$ cat config.mk
export PLATFORM = asap7
export DESIGN_NAME = slv_i2c_reg_bank
export DESIGN_NICKNAME = d
export VERILOG_FILES = /design/src/rtl/slv_i2c_reg_bank.sv
export SDC_FILE = /design/constraint.sdc
export NUM_CORES = 1
export LEC_CHECK = 0
export BUFFER_PORTS_ARGS = -buffer_cell BUFx4_ASAP7_75t_R
export CAP_MARGIN = 20
export CORE_MARGIN = 2
export CORE_UTILIZATION = 45
export CORNER = TC
export CTS_CLUSTER_SIZE = 10
export DETAILED_ROUTE_END_ITERATION = 10
export GPL_TIMING_DRIVEN = 0
export PLACE_DENSITY = 0.74
export SETUP_SLACK_MARGIN = 50.0
export SLEW_MARGIN = 20
export SYNTH_ARGS = -nofsm -noshare
export SYNTH_HDL_FRONTEND = slang
export SYNTH_SLANG_ARGS = --single-unit
$ cat constraint.sdc
# times in ps, capacitances in fF
create_clock -name CLK -period 460 [get_ports CLK]
set_clock_uncertainty 10 [all_clocks]
set_input_delay 46 -clock CLK [delete_from_list [all_inputs] [get_ports CLK]]
set_output_delay 46 -clock CLK [all_outputs]
set_load 10 [all_outputs]
$ cat src/rtl/slv_i2c_reg_bank.sv
// I2C slave register bank: decodes the slave address, takes a register pointer,
// then streams writes into or reads out of a small byte-wide register file.
module slv_i2c_reg_bank #(
    parameter int                   DATA_SZ  = 8,
    parameter logic [DATA_SZ-2:0]   SLV_ADDR = 7'h2A,
    parameter int                   REG_NUM  = 16,
    parameter logic [DATA_SZ-1:0]   ID_VAL   = 8'hA5,
    localparam int                  IDX_W    = $clog2(REG_NUM)
) (
    input  logic                CLK,
    input  logic                RST_n,
    input  logic                I_BUSY,
    input  logic [DATA_SZ-2:0]  I_ADDR_SLV,
    input  logic                I_RW,
    input  logic [DATA_SZ-1:0]  I_ADDR_REG,
    input  logic [DATA_SZ-1:0]  I_DATA_RD,
    input  logic                I_DATA_VL,
    input  logic [IDX_W-1:0]    I_APP_IDX,
    output logic                O_ACK,
    output logic [DATA_SZ-1:0]  O_DATA_WR,
    output logic                O_WR_STB,
    output logic [IDX_W-1:0]    O_WR_IDX,
    output logic [DATA_SZ-1:0]  O_APP_DATA
);

    typedef enum logic [2:0] {IDLE, CHK, WR_PTR, WR_DATA, RD, NACK} state_e;

    state_e               state_q, state_d;
    logic [IDX_W-1:0]     ptr_q, ptr_d;
    logic                 ack_q, ack_d;
    logic                 wrStb_q, wrStb_d;
    logic [IDX_W-1:0]     wrIdx_q, wrIdx_d;
    logic [DATA_SZ-1:0]   dataWr_q, dataWr_d;
    logic [DATA_SZ-1:0]   appData_q, appData_d;
    logic                 wrEn;
    logic [DATA_SZ-1:0]   regs_q [REG_NUM];
    logic                 addrMatch;

    // Pointer bits above the register index are intentionally dropped.
    logic unusedAddrBits;
    assign unusedAddrBits = ^I_ADDR_REG[DATA_SZ-1:IDX_W];

    assign addrMatch = (I_ADDR_SLV == SLV_ADDR);

    always_ff @(posedge CLK or negedge RST_n) begin
        if (!RST_n) begin
            state_q <= IDLE;
        end else begin
            state_q <= state_d;
        end
    end

    always_comb begin
        state_d = state_q;
        case (state_q)
            IDLE:    if (I_BUSY) state_d = CHK;
            CHK: begin
                if (!I_BUSY)        state_d = IDLE;
                else if (addrMatch) state_d = I_RW ? RD : WR_PTR;
                else                state_d = NACK;
            end
            WR_PTR: begin
                if (!I_BUSY)        state_d = IDLE;
                else if (I_DATA_VL) state_d = WR_DATA;
            end
            WR_DATA, RD, NACK: if (!I_BUSY) state_d = IDLE;
            default: state_d = IDLE;
        endcase
    end

    // Byte handling keys off the current state, so a final byte arriving with
    // I_BUSY already low is still written or counted before returning to IDLE.
    always_comb begin
        ptr_d     = ptr_q;
        wrEn      = 1'b0;
        wrStb_d   = 1'b0;
        wrIdx_d   = wrIdx_q;
        dataWr_d  = dataWr_q;
        ack_d     = (state_d == WR_PTR) || (state_d == WR_DATA) || (state_d == RD);
        appData_d = (I_APP_IDX == '0) ? ID_VAL : regs_q[I_APP_IDX];
        case (state_q)
            WR_PTR: begin
                if (I_DATA_VL) ptr_d = I_ADDR_REG[IDX_W-1:0];
            end
            WR_DATA: begin
                if (I_DATA_VL) begin
                    ptr_d = ptr_q + IDX_W'(1);
                    if (ptr_q != '0) begin
                        wrEn    = 1'b1;
                        wrStb_d = 1'b1;
                        wrIdx_d = ptr_q;
                    end
                end
            end
            RD: begin
                dataWr_d = (ptr_q == '0) ? ID_VAL : regs_q[ptr_q];
                if (I_DATA_VL) ptr_d = ptr_q + IDX_W'(1);
            end
            default: ;
        endcase
    end

    always_ff @(posedge CLK or negedge RST_n) begin
        if (!RST_n) begin
            ptr_q     <= '0;
            ack_q     <= 1'b0;
            wrStb_q   <= 1'b0;
            wrIdx_q   <= '0;
            dataWr_q  <= '0;
            appData_q <= '0;
            for (int i = 0; i < REG_NUM; i++) regs_q[i] <= '0;
        end else begin
            ptr_q     <= ptr_d;
            ack_q     <= ack_d;
            wrStb_q   <= wrStb_d;
            wrIdx_q   <= wrIdx_d;
            dataWr_q  <= dataWr_d;
            appData_q <= appData_d;
            if (wrEn) regs_q[ptr_q] <= I_DATA_RD;
        end
    end

    assign O_ACK      = ack_q;
    assign O_WR_STB   = wrStb_q;
    assign O_WR_IDX   = wrIdx_q;
    assign O_DATA_WR  = dataWr_q;
    assign O_APP_DATA = appData_q;

endmodule

==> results of run 1 <==
## flip-flops by register name, summed over array words and instances (netlist names)
signal / cells
O_DATA_WR: 8
ptr_q: 4
O_WR_STB: 1
O_WR_IDX: 4
O_APP_DATA: 8
regs_q: 120
state_q: 3
O_ACK: 1
## timing repair
| action | CTS | global route |
|---|---|---|
| hold endpoints to repair | 95 | 5 |
| hold buffers | 29 | 5 |
| setup buffers | 0 | 0 |
## stage by stage
step                      instance area, um2  total power, W  std cells
after floorplan                        138.8       0.0008014       1135
after global placement                 147.4       0.0009162       1308
after detailed placement               148.3       0.0009205       1310
after CTS                              155.5        0.001283       1371
after global routing                   155.9        0.001321       1376
final                                  155.9        0.001296       1376
## routing by layer
layer,vias up,track usage,wire [um]
M1,3719,-,-
M2,5827,0.2244,1267
M3,954,0.1931,1788
M4,92,0.04052,590
M5,2,0.02266,106
M6,0,0,0
M7,-,0,0
## worst max-delay path: cells and delay by family (launching register included)
family,cells,cell delay [ps]
compound gates,1,23
buf+inv,5,117
flops,1,59
simple gates,3,117
## worst max path at each step
stage,slack (ps),startpoint,end
floorplan,143,state_q[2],regs_q[78]
global placement,117,state_q[2],regs_q[85]
detailed placement,118,state_q[2],regs_q[85]
CTS,113,state_q[2],regs_q[85]
global route,95,state_q[2],regs_q[86]
finish,106,state_q[2],regs_q[86]
## synth_stat cells
cell type,number
INVx1,97
OR5x1,2
AO22x1,2
AOI211x1,4
AND5x1,1
OAI21x1,7
OA33x2,2
NOR2x1,55
OA22x2,2
AOI22x1,9
DFFASRHQNx1,149
AND4x1,13
NAND3x1,1
BUFx12f,2
OA211x2,85
AND2x2,19
AOI21x1,1
NAND2x1,178
AO32x1,9
OR2x2,6
OAI22x1,6
BUFx3,12
INVx2,2
TIEHIx1,1
OR3x1,30
OR4x2,2
OA21x2,99
AND3x1,10
BUFx2,66
BUFx6f,5
AO21x1,89
OR4x1,9
AO221x1,11
INVx5,1
## final cells by class
cell class | count | area (um2) | area share
Sequential cell | 149 | 56.48 | 0.3623
Clock inverter | 8 | 0.7582 | 0.004863
Tie cell | 149 | 6.517 | 0.04180
Inverter | 100 | 4.461 | 0.02862
Multi-Input combinational cell | 652 | 64.18 | 0.4117
Clock buffer | 24 | 4.403 | 0.02824
Timing Repair Buffer | 85 | 8.369 | 0.05368
Tap cell | 124 | 3.616 | 0.02319
Buffer | 85 | 7.115 | 0.04564
## logic make-up after synthesis
family | Yosys count | share of synthesized area
buffers and inverters | 185 | 0.08751
AND/OR/NAND/NOR | 326 | 0.2197
flip-flops | 149 | 0.4270
other | 1 | 0.0003307
AO/OA/AOI/OAI | 326 | 0.2655
## where the power goes
group | internal, W | switching, W
clock | 0.000204 | 0.000160
combinational | 0.000222 | 0.000327
sequential | 0.000354 | 0.0000287
total | 0.000780 | 0.000516
==> metrics.yaml, run 1 <==
sta:
  finalSetupViolCount: 0
  hold_ws_ps: 7.071
  worst_slew_pin_slew_ps: 209.6
  post-route-period-util: 0.7705
  finalWorstSetupSlack_ps: 105.6
  min_period_ps: 354.4
  fin_setup_tns_ps: 0
  rsz0062_at_grt: "false"
  hold_viol: 0
  slew_viol_final: 0
  max_freq_ghz: 2.821
  relSlewSlack: 0.3449
clock_network:
  clock_latency_ps: 87
  cts_buffer_depth: 2
  post_cts_resized: 0
  cts_made_buffers: 17
  clkTransAtPathRegs_ps: 16
  cts.sinks: 149
  htreeDepth: 4
  cts_tree: "built"
  clock-root-buffer: "BUFx4"
hold_path:
  hold_path_end: "O_APP_DATA[6]"
  hold_path.class: "input pin to flop"
  min_from: "I_APP_IDX[3]"
  hold_depth: 3
synth:
  synth_area_um2: 132.3
  synth_cell_types: 34
  synth_top_cell_by_area: "DFFASRHQNx1"
  synth_area_leaders: "DFFASRHQNx1 43%, NAND2x1 12%, OA21x2 7.6%, OA211x2 7.5%, AO21x1 5.9%"
  postSynthAreaPerCell_um2: 0.1340
  syn_inst: 987
  ys_ff_latch: 149
  yosysWarnings: 1
  yosysSeqAreaShare: 0.4270
  yosysTopAreaCellShare: 0.4270
global_route:
  grt.total_usage: 0.09840
  grt_pass1_vias: 9060
  grt_pass1_wl_um: 5477
  grt_overflow: 0
  grt_max_degree: 55
drt:
  drc_errors: 0
  dr.pass1.iters: 4
  wire_per_inst_um: 2.727
  drt_iter0_drc: 335
  post_drt_via_cell_ratio: 7.699
  postRouteAntennaNets: 0
  wirelength_um: 3753
  via_count: 10590
status:
  status: "finished, final reports clean"
critical_path:
  crit_path_frequent_cell: "BUFx6f"
  startpoint_type: "flop"
  r2r_end: "regs_q[86]"
  crit_chain: "BUFx6f, INVx5, OR4x2, BUFx6f, OR4x1, BUFx6f, BUFx12f, NAND2x1, OA21x2"
  rrSetupSlack_ps: 106
  arrival_ps: 411
  required_ps: 517
  cp-end-kind: "flop"
  slowest_delay_ps: 60
  cpMaxStageDelayCell: "OR4x2"
  reg2regPathDepth: 9
  worstSetupPathType: "flop to flop"
  r2r_start: "state_q[2]"
  crit_path_max_fanout: 10
finish:
  num_antenna_cells: 0
  layout_commonest_cell: "NAND2x1"
  postLayoutCoreUtil: 0.5458
  area_growth_pct: 17.86
  layout_common_cells: "178 x NAND2x1, 149 x DFFASRHQNx1, 149 x TIEHIx1"
  layout-drive-gt1-share: 0.3355
  fillers: 1520
  nNetsFinal: 1271
floorplanning:
  die-area_um2: 447.1
  die_h_um: 21.15
  core_um2: 285.7
  initial_core_util: 0.4631
  fp.dieW_um: 21.15
  rows: 62
  ios: 54
pwr:
  p_leak_nw: 116.8
  p_per_area_mw_per_mm2: 8312
  ir_worst_vdd_mv: 3.698
placed_design:
  pre_cts_slack_ps: 117.5
  place_congestion: 0.6543
  io_buffers: 49
  dpl.hpwl_um: 2735
run:
  cap_violations: 0
(Power assumes the default switching activity.)
==> run 2, diff against run 1 <==
==> constraint.sdc (replaced) <==
# times in ps, capacitances in fF
create_clock -name CLK -period 330 [get_ports CLK]
set_clock_uncertainty 10 [all_clocks]
set_input_delay 33 -clock CLK [delete_from_list [all_inputs] [get_ports CLK]]
set_output_delay 33 -clock CLK [all_outputs]
set_load 10 [all_outputs]
==> run 2 against run 1 <==
Against the previous run:
- final area increased by 16%
- fmax up 9.2%
- register-to-register slack lost 100 ps
- count of clock-buffer cells in the layout fell by 5
- combinational power grew 65%
- sequential share of layout area shrank 5.1 points
- wire length increased by 8.2%
- first-iteration DRC count is 7.8% higher
- critical endpoint is now regs_q[22]
- largest cell class unchanged
==> metrics.yaml, run 2 (synthesized netlist as in run 1, its figures left out) <==
pwr:
  p_sw_w: 0.0007817  # was 0.0005157 W
  pwr-share-seq: 0.274  # was 0.296
  p_per_area_mw_per_mm2: 10760  # was 8312 mW/mm2
  p_int_w: 0.001170  # was 0.0007800 W
  netSwitchingFraction: 0.4004  # was 0.3980
  power_w: 0.001952  # was 0.001296 W
  power_frac_clock: 0.261  # was 0.281
  p_leak_nw: 173.2  # was 116.8 nW
  ir_worst_vdd_mv: 5.301  # was 3.698 mV
  power_frac_comb: 0.465  # was 0.423
floorplanning:
  ios: 54  # unchanged
  rows: 62  # unchanged
  die-area_um2: 447.1  # unchanged
  initial_core_util: 0.4631  # unchanged
  die_h_um: 21.15  # unchanged
  core_um2: 285.7  # unchanged
  fp.dieW_um: 21.15  # unchanged
critical_path:
  cpMaxStageDelayCell: "DFFASRHQNx1"  # was OR4x2
  required_ps: 387  # was 517 ps
  worstSetupPathType: "flop to flop"  # unchanged
  slowest_delay_ps: 62  # was 60 ps
  r2r_end: "regs_q[22]"  # was regs_q[86]
  startpoint_type: "flop"  # unchanged
  crit_chain: "BUFx6f, INVx5, OR4x2, BUFx6f, OR4x1, BUFx6f, BUFx12f, NAND2x2, OA21x2"  # was BUFx6f, INVx5, OR4x2, BUFx6f, OR4x1, BUFx6f, BUFx12f, NAND2x1, OA21x2
  arrival_ps: 382  # was 411 ps
  reg2regPathDepth: 9  # unchanged
  cp-end-kind: "flop"  # unchanged
  worst_path_dominant_cell_family: "simple AND/OR/NAND/NOR gates"  # was buffers and inverters
  crit_path_max_fanout: 6  # was 10
  crit_path_frequent_cell: "BUFx6f"  # unchanged
  rrSetupSlack_ps: 5  # was 106 ps
  worst-path-buf-inv: 5  # unchanged
  r2r_start: "state_q[2]"  # unchanged
sta:
  hold_viol: 0  # unchanged
  min_period_ps: 324.7  # was 354.4 ps
  relSlewSlack: 0.4775  # was 0.3449
  max_freq_ghz: 3.080  # was 2.821 GHz
  post-route-period-util: 0.9839  # was 0.7705
  slew_viol_final: 0  # unchanged
  finalSetupViolCount: 0  # unchanged
  hold_ws_ps: 3.258  # was 7.071 ps
  worst_slew_pin_slew_ps: 167.2  # was 209.6 ps
  rsz0062_at_grt: "true"  # was false
  finalWorstSetupSlack_ps: 5.305  # was 105.6 ps
finish:
  area_growth_pct: 37.12  # was 17.86%
  layout-drive-gt1-share: 0.4605  # was 0.3355
  num_antenna_cells: 0  # unchanged
  multi_input_area_um2: 70.06  # was 64.18 um2
  layout_common_cells: "149 x DFFASRHQNx1, 149 x TIEHIx1, 110 x NAND2x1"  # was 178 x NAND2x1, 149 x DFFASRHQNx1, 149 x TIEHIx1
  nNetsFinal: 1374  # was 1271
  largest_reg_flops: 120  # unchanged
  ff_latch_area_um2: 56.48  # unchanged
  final_cells: 1479  # was 1376
  fillers: 1327  # was 1520
  stdcell_area_um2: 181.4  # was 155.9 um2
  regMostFlops: "regs_q"  # unchanged
global_route:
  m3_usage: 0.2148  # was 0.1931
  grt_pass1_vias: 9799  # was 9060
  grt_max_degree: 58  # was 55
  grt_overflow: 0  # unchanged
  grt_use_m2: 0.2372  # was 0.2244
  grt_pass1_wl_um: 5855  # was 5477 um
  grt_util_m4: 0.03401  # was 0.04052
  top_usage_layer: "M2"  # unchanged
  grt.total_usage: 0.1054  # was 0.09840
clock_network:
  htreeDepth: 4  # unchanged
  cts_tree: "built"  # unchanged
  cts.sinks: 149  # unchanged
  cts_buffer_depth: 2  # unchanged
  clock_latency_ps: 89  # was 87 ps
  clock-root-buffer: "BUFx4"  # unchanged
  cts_made_buffers: 17  # unchanged
  clkTransAtPathRegs_ps: 18  # was 16 ps
drt:
  via_count: 11400  # was 10590
  dr.pass1.iters: 5  # was 4
  drc_errors: 0  # unchanged
  drt_iter0_drc: 361  # was 335
  wirelength_um: 4061  # was 3753 um
  postRouteAntennaNets: 0  # unchanged
  wire_per_inst_um: 2.746  # was 2.727 um
  post_drt_via_cell_ratio: 7.705  # was 7.699
placed_design:
  pre_cts_slack_ps: -7.269  # was 117.5 ps
  place_congestion: 0.6501  # was 0.6543
  dpl_cell_area_um2: 150.8  # was 148.3 um2
  dpl.hpwl_um: 2743  # was 2735 um
  io_buffers: 49  # unchanged
  dp_cells: 1310  # unchanged
run:
  cap_violations: 0  # unchanged
hold_path:
  hold_path.class: "input pin to async pin"  # was input pin to flop
status:
  status: "finished, final reports clean"  # unchanged
[run 2: cell types whose count changed in the layout (fill, tap and decap cells not counted), sizes merged]
| cell | previous run | this run |
|---|---|---|
| BUF | 194 | 292 |
| CKINVDC | 0 | 4 |
| INV | 108 | 109 |
[run 2: repair_timing]
action,in CTS,in global routing
hold buffers,38,3
gates resized for setup,126,85
endpoints found under the setup margin,128,131
setup buffers,75,14
hold endpoints to repair,96,3
pin swaps,17,29
gates cloned,5,2
[run 2: worst min-delay path, stage by stage]
cell and delay, ps:
BUFx2 13, BUFx2 16, BUFx2 16, BUFx5 23, BUFx24 28
[run 2: cell type report]
class | instances | area share
Tie cell | 149 | 0.03593
Clock inverter | 13 | 0.01230
Timing Repair Buffer | 188 | 0.1252
Clock buffer | 19 | 0.02066
Buffer | 85 | 0.06302
Inverter | 100 | 0.02532
Multi-Input combinational cell | 652 | 0.3862
Sequential cell | 149 | 0.3114
Tap cell | 124 | 0.01993
[run 2: per-stage QoR]
| step | setup TNS [ps] | util |
|---|---|---|
| detailed placement | -62.51 | 0.5279 |
| CTS | 0 | 0.6111 |
| global placement | -54.10 | 0.5248 |
| global route | 0 | 0.6350 |
| finish | 0 | 0.6350 |
| floorplan | 0 | - |
[run 2: per-layer routing]
metal  vias to the layer above  routed length (um)
M5                          12                 111
M1                        3925                   -
M2                        6225                1299
M4                         131                 612
M3                        1101                2022
M7                           -                   9
M6                           2                   5
[run 2: how the worst max path moves through the flow]
stage,start,end,slack (ps),depth (start not counted)
4_1_cts,state_q[2],regs_q[62],8,9
2_1_floorplan,state_q[2],regs_q[78],17,9
5_1_grt,state_q[2],regs_q[44],3,9
3_5_place_dp,state_q[2],regs_q[85],-7,9
3_3_place_gp,state_q[2],regs_q[86],-7,9
6_report,state_q[2],regs_q[22],5,9
[run 2: power by group through the flow]
stage	Clock, W	Sequential, W	Combinational [W]
after floorplan	0	0.000536	0.000586
after global placement	0	0.000545	0.000734
after detailed placement	0	0.000544	0.000741
after CTS	0.000509	0.000531	0.000871
after global routing	0.000527	0.000536	0.000927
final	0.000510	0.000534	0.000908
==> run 3, diff against run 2 <==
--- a/config.mk
+++ b/config.mk
@@ -14,6 +14,7 @@
 export DETAILED_ROUTE_END_ITERATION = 10
 export GPL_TIMING_DRIVEN = 0
 export PLACE_DENSITY = 0.74
+export REMOVE_ABC_BUFFERS = 1
 export SETUP_SLACK_MARGIN = 50.0
 export SLEW_MARGIN = 20
 export SYNTH_ARGS = -nofsm -noshare
==> run 3 against run 2 <==
Against the previous run:
- clock power is 4.1% lower
- count of clock-buffer cells in the layout increased by 3
- sequential share of layout area is 2.7 points higher
- highest routed layer unchanged
- cell count down 4.7%
- wire length shrank 13%
- hold slack is essentially flat
- power is 1.3% lower
- setup slack better by 10 ps
- via count is 6.0% lower
==> metrics.yaml, run 3 (synthesized netlist as in run 1, its figures left out) <==
finish:
  nNetsFinal: 1304  # was 1374
  ff_latch_area_um2: 56.48  # unchanged
  stdcell_area_um2: 167.1  # was 181.4 um2
  final_cells: 1409  # was 1479
  layout-drive-gt1-share: 0.3984  # was 0.4605
  multi_input_area_um2: 67.69  # was 70.06 um2
  fillers: 1365  # was 1327
  largest_reg_flops: 120  # unchanged
  regMostFlops: "regs_q"  # unchanged
  layout_common_cells: "149 x DFFASRHQNx1, 149 x TIEHIx1, 147 x NAND2x1"  # was 149 x DFFASRHQNx1, 149 x TIEHIx1, 110 x NAND2x1
  num_antenna_cells: 0  # unchanged
  area_growth_pct: 26.29  # was 37.12%
critical_path:
  crit_chain: "BUFx6f, BUFx12f, BUFx12f, BUFx12f, NAND2x1, OA211x2, OA21x2, OR3x1, AO221x1"  # was BUFx6f, INVx5, OR4x2, BUFx6f, OR4x1, BUFx6f, BUFx12f, NAND2x2, OA21x2
  startpoint_type: "flop"  # unchanged
  slowest_delay_ps: 73  # was 62 ps
  arrival_ps: 382  # about the same
  cp-end-kind: "flop"  # unchanged
  worst_path_dominant_cell_family: "compound AO/OA/AOI/OAI gates"  # was simple AND/OR/NAND/NOR gates
  crit_path_max_fanout: 7  # was 6
  cpMaxStageDelayCell: "DFFASRHQNx1"  # unchanged
  crit_path_frequent_cell: "BUFx12f"  # was BUFx6f
  required_ps: 398  # was 387 ps
  worst-path-buf-inv: 4  # was 5
  worstSetupPathType: "flop to flop"  # unchanged
floorplanning:
  initial_core_util: 0.4631  # unchanged
  die_h_um: 21.15  # unchanged
  rows: 62  # unchanged
  die-area_um2: 447.1  # unchanged
  fp.dieW_um: 21.15  # unchanged
  core_um2: 285.7  # unchanged
  ios: 54  # unchanged
sta:
  rsz0062_at_grt: "true"  # unchanged
  post-route-period-util: 0.9522  # was 0.9839
  finalSetupViolCount: 0  # unchanged
  hold_ws_ps: 3.221  # was 3.258 ps
  worst_slew_pin_slew_ps: 146.6  # was 167.2 ps
  slew_viol_final: 0  # unchanged
  finalWorstSetupSlack_ps: 15.78  # was 5.305 ps
  max_freq_ghz: 3.182  # was 3.080 GHz
  hold_viol: 0  # unchanged
  relSlewSlack: 0.5418  # was 0.4775
  min_period_ps: 314.2  # was 324.7 ps
pwr:
  p_per_area_mw_per_mm2: 11530  # was 10760 mW/mm2
  p_leak_nw: 138.9  # was 173.2 nW
  power_w: 0.001927  # was 0.001952 W
  ir_worst_vdd_mv: 4.669  # was 5.301 mV
run:
  cap_violations: 0  # unchanged
drt:
  wirelength_um: 3514  # was 4061 um
  postRouteAntennaNets: 0  # unchanged
  drt_iter0_drc: 315  # was 361
  via_count: 10710  # was 11400
  drc_errors: 0  # unchanged
  wire_per_inst_um: 2.494  # was 2.746 um
  post_drt_via_cell_ratio: 7.600  # was 7.705
  dr.pass1.iters: 4  # was 5
global_route:
  grt_overflow: 0  # unchanged
  grt_pass1_wl_um: 5257  # was 5855 um
  grt_pass1_vias: 9254  # was 9799
  grt.total_usage: 0.09183  # was 0.1054
  grt_max_degree: 93  # was 58
clock_network:
  clock-root-buffer: "BUFx4"  # unchanged
  clock_latency_ps: 88  # was 89 ps
  clkTransAtPathRegs_ps: 19  # was 18 ps
  cts_buffer_depth: 2  # unchanged
  cts_made_buffers: 17  # unchanged
  htreeDepth: 4  # unchanged
  cts_tree: "built"  # unchanged
  cts.sinks: 149  # unchanged
placed_design:
  pre_cts_slack_ps: -120.9  # was -7.269 ps
  dpl_cell_area_um2: 143.1  # was 150.8 um2
  dp_cells: 1238  # was 1310
  io_buffers: 49  # unchanged
  place_congestion: 0.5455  # was 0.6501
  dpl.hpwl_um: 2035  # was 2743 um
status:
  status: "finished, final reports clean"  # unchanged
hold_path:
  hold_path.class: "input pin to flop"  # was input pin to async pin
==> run 3: changes by cell type in the layout (fill, tap and decap cells not counted), sizes merged <==
| cell | delta |
|---|---|
| AND3 | +1 |
| BUF | -73 |
| INV | +2 |
| AND4 | +1 |
| CKINVDC | -4 |
| OR4 | +3 |
==> run 3: worst min-delay path: stages <==
cell    delay (ps)
BUFx2           15
BUFx4           24
AO32x1          23
AO22x1          21
==> run 3: per-stage QoR <==
stage | util | setup TNS (ps)
after detailed placement | 0.5010 | -10555
after CTS | 0.5696 | 0
after floorplan | - | -41410
after global routing | 0.5848 | 0
after global placement | 0.4910 | -58904
final | 0.5848 | 0
==> run 3: report_power, final <==
group | leakage, nW | switching, W | internal, W
logic | 104 | 0.000493 | 0.000415
clock network | 7.06 | 0.000220 | 0.000269
registers | 28.2 | 0.0000361 | 0.000494
total | 139 | 0.000749 | 0.00118
==> run 3: layer usage <==
layer | wire length, um | up-vias | track usage
M7 | 1 | - | 0.0003754
M6 | 0 | 2 | 0
M5 | 104 | 2 | 0.02399
M4 | 473 | 71 | 0.02150
M3 | 1812 | 914 | 0.1927
M2 | 1122 | 5920 | 0.2068
M1 | - | 3799 | -
==> run 3: path summary, 6_finish.rpt <==
path | depth (start not counted) | endpoint | slack (ps) | from
max | 9 | O_DATA_WR[1] | 16 | ptr_q[0]
min in group asynchronous | 5 | regs_q[17] | 5 | RST_n
min | 4 | ptr_q[2] | 3 | I_ADDR_REG[2]
min reg2reg | 1 | O_WR_IDX[2] | 47 | O_WR_IDX[2]
max in group asynchronous | 7 | regs_q[74] | 152 | RST_n
max reg2reg | 9 | O_DATA_WR[1] | 16 | ptr_q[0]
==> run 3: area by class of cell <==
cell class                 count  area share
clock buffer                  22     0.02470
clock inverter                10    0.005062
inverter                     100     0.02854
multi-input combinational    657      0.4052
sequential                   149      0.3381
tap                          124     0.02164
tie                          149     0.03901
timing repair buffer         197      0.1372
timing repair inverter         1   0.0005237
==> run 3: timing repair <==
item | 4_1_cts | 5_1_grt
hold buffers | 42 | 2
endpoints found under the setup margin | 143 | 125
cloned | 10 | 3
hold endpoints to repair | 243 | 2
setup buffers | 71 | 9
pin swaps | 26 | 19
resized for setup | 69 | 43
